### config.mk
export PLATFORM = asap7
export DESIGN_NAME = csr_access_sequencer
export DESIGN_NICKNAME = d
export VERILOG_FILES = /design/src/rtl/csr_access_sequencer.sv
export SDC_FILE = /design/constraint.sdc
export NUM_CORES = 1
export LEC_CHECK = 0
export BUFFER_PORTS_ARGS = -buffer_cell BUFx4_ASAP7_75t_R
export CAP_MARGIN = 10
export CORE_ASPECT_RATIO = 2
export CORE_MARGIN = 0.5
export CORE_UTILIZATION = 55
export CORNER = TC
export CTS_BUF_LIST = BUFx8_ASAP7_75t_R BUFx16f_ASAP7_75t_R
export DETAILED_ROUTE_END_ITERATION = 8
export PLACE_DENSITY_LB_ADDON = 0.1
export SLEW_MARGIN = 20
export SYNTH_ARGS = -nofsm -noshare
export SYNTH_HDL_FRONTEND = slang
export SYNTH_SLANG_ARGS = --single-unit
### constraint.sdc
# times in ps, capacitances in fF
create_clock -name clk -period 259 [get_ports clk]
set_input_delay 12.95 -clock clk [delete_from_list [all_inputs] [get_ports clk]]
set_output_delay 12.95 -clock clk [all_outputs]
set_load 10 [all_outputs]
### src/rtl/csr_access_sequencer.sv
// Initiator side of the CSR register-file interface: sequences one Zicsr
// instruction at a time through read, optional write and response phases.
module csr_access_sequencer #(
   parameter int XLEN   = 32,
   parameter int ADDR_W = 12
) (
   input  logic              clk,
   input  logic              reset,
   input  logic              req_valid,
   output logic              req_ready,
   input  logic [2:0]        req_func3,
   input  logic [ADDR_W-1:0] req_csr_address,
   input  logic [XLEN-1:0]   req_rs1_value,
   input  logic [4:0]        req_zimm,
   input  logic [4:0]        req_rd,
   output logic [ADDR_W-1:0] csr_address,
   input  logic [XLEN-1:0]   csr_read_data,
   output logic              csr_write_enable,
   output logic [XLEN-1:0]   csr_write_data,
   output logic              rsp_valid,
   input  logic              rsp_ready,
   output logic [4:0]        rsp_rd,
   output logic [XLEN-1:0]   rsp_data,
   output logic              rsp_illegal
);

   localparam logic [1:0] IDLE  = 2'd0;
   localparam logic [1:0] READ  = 2'd1;
   localparam logic [1:0] WRITE = 2'd2;
   localparam logic [1:0] RESP  = 2'd3;

   logic [1:0]        state;
   logic [2:0]        func3_q;
   logic [ADDR_W-1:0] addr_q;
   logic [XLEN-1:0]   rs1_q;
   logic [4:0]        zimm_q;
   logic [4:0]        rd_q;
   logic [XLEN-1:0]   new_q;
   logic              wen_q;
   logic [4:0]        rsp_rd_q;
   logic [XLEN-1:0]   rsp_data_q;
   logic              rsp_illegal_q;

   logic [XLEN-1:0]   operand;
   logic [XLEN-1:0]   new_value;
   logic              write_needed;
   logic              illegal_now;

   always_comb begin
      operand      = func3_q[2] ? {{(XLEN-5){1'b0}}, zimm_q} : rs1_q;
      new_value    = '0;
      case (func3_q[1:0])
         2'b01:   new_value = operand;
         2'b10:   new_value = csr_read_data | operand;
         2'b11:   new_value = csr_read_data & ~operand;
         default: new_value = '0;
      endcase
      // Set/clear forms only write when the rs1 index / immediate field is nonzero.
      write_needed = (func3_q[1:0] == 2'b01) ||
                     ((func3_q[1:0] != 2'b00) && (zimm_q != 5'd0));
      illegal_now  = (func3_q[1:0] == 2'b00) ||
                     (write_needed && (addr_q[ADDR_W-1 -: 2] == 2'b11));
   end

   always_ff @(posedge clk or negedge reset) begin
      if (!reset) begin
         state         <= IDLE;
         func3_q       <= '0;
         addr_q        <= '0;
         rs1_q         <= '0;
         zimm_q        <= '0;
         rd_q          <= '0;
         new_q         <= '0;
         wen_q         <= 1'b0;
         rsp_rd_q      <= '0;
         rsp_data_q    <= '0;
         rsp_illegal_q <= 1'b0;
      end else begin
         case (state)
            IDLE: begin
               if (req_valid) begin
                  func3_q <= req_func3;
                  addr_q  <= req_csr_address;
                  rs1_q   <= req_rs1_value;
                  zimm_q  <= req_zimm;
                  rd_q    <= req_rd;
                  state   <= READ;
               end
            end
            READ: begin
               new_q         <= new_value;
               wen_q         <= write_needed && !illegal_now;
               rsp_rd_q      <= rd_q;
               rsp_data_q    <= illegal_now ? '0 : csr_read_data;
               rsp_illegal_q <= illegal_now;
               state         <= WRITE;
            end
            WRITE: state <= RESP;
            RESP: begin
               if (rsp_ready) state <= IDLE;
            end
            default: state <= IDLE;
         endcase
      end
   end

   // Strobe is gated by state so an async reset in WRITE drops it immediately.
   assign req_ready        = (state == IDLE) && reset;
   assign csr_address      = ((state == READ) || (state == WRITE)) ? addr_q : '0;
   assign csr_write_enable = (state == WRITE) && wen_q;
   assign csr_write_data   = csr_write_enable ? new_q : '0;
   assign rsp_valid        = (state == RESP);
   assign rsp_rd           = rsp_rd_q;
   assign rsp_data         = rsp_data_q;
   assign rsp_illegal      = rsp_illegal_q;

endmodule

==> summary.json, run 1 <==
{
  "drt": {
    "drt_iter0_markers": 213,
    "drc": 0,
    "wl_m2_um": 718,
    "avgRoutedWirePerCell_um": 2.130,
    "routed_via_density": 6.483,
    "ant_nets": 0,
    "drt_pre_antenna_iters": 3,
    "detailed_routed_wire_length_on_m4_um": 320,
    "finalWirelength_um": 2825,
    "via_count": 8596,
    "m3_wirelength_um": 1664
  },
  "synth": {
    "post_synth_num_cell_types": 28,
    "synth_top_area_cell": "DFFASRHQNx1",
    "yosys_warnings": 1,
    "ys_seq_elements": 130,
    "mapped_cells": 609,
    "synthesized_area_per_cell_sq_um": 0.1515,
    "yosys.cell_count.top_type": "DFFASRHQNx1",
    "post_synth_top_area_share": 0.5340,
    "synth_seq_area_share": 0.5340,
    "synthTopCellsByArea": "DFFASRHQNx1 (53%), NOR2x1 (9.9%), AO21x1 (8.3%)",
    "synth_area_sq_um": 92.28,
    "most_instantiated_cells_after_synthesis": "DFFASRHQNx1 (130), NOR2x1 (104), AO21x1 (88), INVx1 (73)",
    "ys_async_sr_fraction": 1.000,
    "synth_top_flop_cell": "DFFASRHQNx1"
  },
  "sta": {
    "max_freq_mhz": 3290,
    "drv_slew": 0,
    "slew_headroom": 0.4839,
    "max_slew.worst_pin.slew_ps": 165.2,
    "rsz0062_at_grt": "yes",
    "skew_ps": 7.588,
    "total_of_endpoints_with_negative_setup_slack_in_the_final_report": 65,
    "post-route-min-period_ps": 304.0,
    "worst_hold_slack_after_final_layout_ps": 1.611,
    "worst_slack_ps": -44.99,
    "fin_crit_sh": 1.174,
    "final-hold-violation-count": 0,
    "totalNegativeSetupSlack_ps": -1970
  },
  "setup_path": {
    "crit_path_start_kind": "flip-flop",
    "ff2ff_setup_slack_ps": -32,
    "timing.critical_path.to_type": "primary output",
    "worstPathRequired_ps": 246,
    "crit_fanout": 11,
    "crit_arrival_ps": 291,
    "path_class": "reg2out"
  },
  "final_layout": {
    "flow.area_growth_from_synthesis_pct": 60.97,
    "finish.cell_count_without_fillers": 1326,
    "final_area_sq_um": 148.5,
    "drive_gt1_frac": 0.5302,
    "final_nets": 1272,
    "n_antenna_cell": 0
  },
  "min_path": {
    "hp-class": "in2reg"
  },
  "clock_tree": {
    "cts_sinks": 130,
    "htree_levels": 4,
    "worstSkewPairLatency_ps": 79,
    "cts_buffer_depth": 2,
    "clk_root_buffer_cell": "BUFx8",
    "cts.reportedPaths.clkPinSlew_ps": 13,
    "tritoncts": "done",
    "cts_made_buffers": 17
  },
  "floorplanning": {
    "core.rowCount": 67,
    "fp.coreArea_sq_um": 164.1,
    "chipWidth_um": 10.16,
    "initial_core_util": 0.5623,
    "dieHeight_um": 19.32,
    "die-area_sq_um": 196.3,
    "design.portCount": 178
  },
  "placement": {
    "routabilityCongestion": 0.5650,
    "dpl.hpwl_um": 1436,
    "place_area_sq_um": 118.6,
    "numPlacedInstances": 1028,
    "placement.io_buffers": 177
  },
  "global_routing": {
    "first_pass_grt_wire_length_um": 3836,
    "grt_max_degree": 94,
    "final_global_route_overflow_total": 0,
    "overall_track_demand_over_capacity_in_global_routing": 0.1587,
    "first_global_vias": 8021
  },
  "power_and_ir_drop": {
    "vdd_drop_max_mv": 11.23,
    "power.static_leakage_nw": 120.7,
    "power-per-cell-area_nw_per_um2": 29420,
    "total_power_mw": 4.370
  },
  "run_status": {
    "run_status": "complete, but fails checks",
    "violations_in_the_final_reports": "setup timing"
  },
  "job": {
    "max_cap_viol_count": 0
  }
}
-- placed cells by master, fill, tap and decap left out, drive strengths merged --
cell type,n
OA21,33
OR3,3
DFFASRHQN,130
AO22,32
OR4,4
AND2,7
XNOR2,2
AO21,88
OAI22,5
INV,88
AND3,8
TIEHI,130
NAND2,34
XOR2,1
AOI21,6
AO221,1
BUF,482
OR2,3
NOR2,104
AND4,3
OA211,28
-- flip-flops by register name (all words and copies together) (netlist names) --
signal       cells
addr_q          12
func3_q          3
new_q           32
rd_q             5
rs1_q           32
rsp_data        32
rsp_illegal      1
rsp_rd           5
state            2
wen_q            1
zimm_q           5
-- worst max-delay path, stage by stage, from the launching register on --
cell         delay (ps)
DFFASRHQNx1          66
BUFx4f               33
XNOR2x2              53
NOR2x1               19
BUFx4                39
-- timing repair --
item                       in CTS  in global routing
setup endpoints to repair      45                 74
gates cloned                    4                  2
hold endpoints to repair      224                 44
resized for setup              91                 22
pin swaps                       3                  2
setup buffers                   2                  1
hold buffers                  214                 44
-- kinds of logic (layout without fill, tap and decap cells) --
group,count (synthesis),after routing,synth area share
compound gates,193,193,0.2225
simple gates,166,166,0.1597
flops,130,130,0.5340
buf+inv,117,570,0.07979
xor+xnor,2,3,0.003476
other cells,1,130,0.0004740
-- where the power goes --
| part | internal [mW] | switching, mW |
|---|---|---|
| Combinational | 1.03 | 1.33 |
| Sequential | 0.998 | 0.259 |
| Clock | 0.468 | 0.291 |
-- per-stage QoR --
stage	setup slack, ps	utilization
6_report	-44.99	0.9051
5_1_grt	-50.83	0.9051
4_1_cts	-35.84	0.8776
3_5_place_dp	13.24	0.7229
3_3_place_gp	16.73	0.7229
2_1_floorplan	13.71	-
-- final timing paths --
path,startpoint,endpoint,cells after the start
min in group asynchronous,reset,new_q[22],4
max in group asynchronous,reset,rsp_data[4],4
setup reg to reg,state[0],rs1_q[21],6
setup / recovery,state[0],csr_address[9],4
hold / removal,req_rs1_value[30],rs1_q[30],4
hold reg to reg,wen_q,wen_q,1
-- metal layers --
metal,vias to the layer above,share of wire,track usage
M1,3014,-,-
M2,4559,0.25,0.2928
M3,881,0.59,0.3819
M4,142,0.11,0.03748
M5,0,0.043,0.05030
M6,0,0,0
M7,-,0,0
-- final cells by class --
cell class	count	area, sq um
Tie cell	130	5.686
Inverter	74	3.266
Multi-Input combinational cell	362	37.49
Sequential cell	130	49.28
Timing Repair Buffer	464	42.35
Clock inverter	14	1.079
Tap cell	134	3.907
Fill cell	500	15.57
Clock buffer	18	5.482
No activity file was read; power rests on OpenSTA's default activity.
==> run 2, diff against run 1 <==
Settings changed: RECOVER_POWER set to 25.
==> summary.json, run 2 (synthesis results as in run 1) <==
{
  "drt": {
    "drt_iter0_markers": 209,
    "ant_nets": 0,
    "finalWirelength_um": 2815,
    "avgRoutedWirePerCell_um": 2.123,
    "via_count": 8559,
    "drc": 0,
    "drt_pre_antenna_iters": 4,
    "routed_via_density": 6.455
  },
  "sta": {
    "rsz0062_at_grt": "yes",
    "skew_ps": 7.548,
    "max_slew.worst_pin.slew_ps": 414.1,
    "drv_slew": 94,
    "max_freq_mhz": 3300,
    "slew_headroom": -0.2940,
    "post-route-min-period_ps": 303.0,
    "worst_slack_ps": -44.00,
    "fin_crit_sh": 1.170,
    "total_of_endpoints_with_negative_setup_slack_in_the_final_report": 71,
    "final-hold-violation-count": 0,
    "totalNegativeSetupSlack_ps": -2006
  },
  "global_routing": {
    "grt_max_degree": 94,
    "first_global_vias": 8021,
    "final_global_route_overflow_total": 0,
    "first_pass_grt_wire_length_um": 3836,
    "overall_track_demand_over_capacity_in_global_routing": 0.1587
  },
  "setup_path": {
    "timing.critical_path.max_delay_family": "buffers and inverters",
    "reg_to_reg_critical_path_startpoint": "state[0]",
    "crit_fanout": 11,
    "crit_path_cell_trace": "BUFx4f, XNOR2x2, NOR2x1, BUFx4",
    "crit_path_start_kind": "flip-flop",
    "crit_arrival_ps": 290,
    "worstReg2RegEnd": "rs1_q[21]",
    "timing.critical_path.to_type": "primary output",
    "critPathBufInv": 2,
    "path_class": "reg2out",
    "ff2ff_setup_slack_ps": -34,
    "worstPathRequired_ps": 246,
    "reg2regPathDepth": 6,
    "critPathSlowestCell": "DFFASRHQNx1",
    "crit_path_max_incr_delay_ps": 66
  },
  "clock_tree": {
    "htree_levels": 4,
    "cts_made_buffers": 17,
    "cts_sinks": 130,
    "cts.reportedPaths.clkPinSlew_ps": 12,
    "clk_root_buffer_cell": "BUFx8",
    "worstSkewPairLatency_ps": 79,
    "cts_buffer_depth": 2,
    "tritoncts": "done"
  },
  "final_layout": {
    "layout.filler_cells": 501,
    "drive_gt1_frac": 0.5302,
    "n_antenna_cell": 0,
    "most_frequent_standard_cell_in_the_layout_excluding_fill_and_tap_cells": "BUFx2",
    "layout_common_cells": "BUFx2 (261), BUFx4 (144), DFFASRHQNx1 (130), TIEHIx1 (130), AO21x1 (88)",
    "multiInputGateArea_sq_um": 37.49,
    "sequential_cell_area_sq_um": 49.28,
    "flow.area_growth_from_synthesis_pct": 60.88,
    "final_nets": 1272
  },
  "power_and_ir_drop": {
    "sw_frac_of_total": 0.4297,
    "switching_power_mw": 1.878,
    "power-per-cell-area_nw_per_um2": 29440,
    "combinationalPowerShare": 0.538,
    "cell_internal_power_mw": 2.493,
    "power.static_leakage_nw": 120.6,
    "total_power_mw": 4.371,
    "seq_power_share": 0.288,
    "clock_power_share": 0.174,
    "vdd_drop_max_mv": 11.24
  },
  "floorplanning": {
    "dieHeight_um": 19.32,
    "initial_core_util": 0.5623,
    "fp.coreArea_sq_um": 164.1,
    "design.portCount": 178,
    "chipWidth_um": 10.16,
    "die-area_sq_um": 196.3,
    "core.rowCount": 67
  },
  "placement": {
    "routabilityCongestion": 0.5650,
    "placement.io_buffers": 177,
    "dpl.hpwl_um": 1436
  },
  "run_status": {
    "run_status": "complete, but fails checks",
    "violations_in_the_final_reports": "slew limit, setup timing"
  },
  "min_path": {
    "min_delay_path_depth": 4,
    "worst_hold_startpoint": "csr_read_data[8]",
    "worst_hold_path.endpoint": "rsp_data[8]",
    "hp-class": "in2reg"
  },
  "job": {
    "max_cap_viol_count": 0
  }
}
## run 2: changes by cell type in the layout (fill, tap and decap cells not counted)
cell    change
BUFx3       -1
BUFx6f      -1
BUFx2       +2
## run 2: worst max path at each step
stage               startpoint                  to  slack [ps]  depth (start not counted)
finish                state[0]      csr_address[9]         -44                          4
floorplan             state[0]  csr_write_data[10]          14                          5
detailed placement    state[0]   csr_write_data[9]          13                          5
global route          state[0]  csr_write_data[13]         -51                          5
global placement      state[0]   csr_write_data[9]          17                          5
CTS                   state[0]  csr_write_data[17]         -36                          5
## run 2: cell type report
class,instances,share of cell area
clock buffer,18,0.03693
clock inverter,14,0.007268
inverter,74,0.02200
multi-input combinational,362,0.2525
sequential,130,0.3320
tap,134,0.02632
tie,130,0.03830
timing repair buffer,464,0.2847
## run 2: routing by layer
layer / wire length [um] / up-vias / track usage
M7: 0 / - / 0
M6: 0 / 0 / 0
M5: 121 / 0 / 0.05030
M4: 307 / 151 / 0.03748
M3: 1667 / 844 / 0.3819
M2: 718 / 4550 / 0.2928
M1: - / 3014 / -
## run 2: power by group through the flow
stage               logic, mW  registers (mW)  clock network (mW)
floorplan                1.68            1.20                   0
CTS                      2.25            1.22               0.756
global route             2.41            1.27               0.778
finish                   2.35            1.26               0.760
detailed placement       2.07            1.22                   0
global placement         2.04            1.22                   0
## run 2: worst register-to-register path, stage by stage (launching register included)
cell	delay, ps
DFFASRHQNx1	66
BUFx4f	33
AND3x2	42
BUFx24	32
NOR2x1	66
AO21x1	26
BUFx2	20
## run 2: through the flow
stage	setup slack, ps	cells	cell area, sq um	hold slack (ps)	utilization
2_1_floorplan	13.71	738	97.92	-8.213	-
3_3_place_gp	16.73	1028	118.6	44.91	0.7229
3_5_place_dp	13.24	1028	118.6	44.85	0.7229
4_1_cts	-35.84	1280	144.0	-4.319	0.8776
5_1_grt	-50.83	1326	148.5	-0.8684	0.9046
6_report	-44.00	1326	148.5	1.687	0.9046
## run 2: what timing repair did
| action | in CTS | in global routing |
|---|---|---|
| pin swaps | 3 | 2 |
| endpoints found under the hold margin | 224 | 44 |
| setup buffers | 2 | 1 |
| resized for setup | 91 | 22 |
| gates cloned | 4 | 2 |
| hold buffers | 214 | 44 |
| setup endpoints to repair | 45 | 74 |
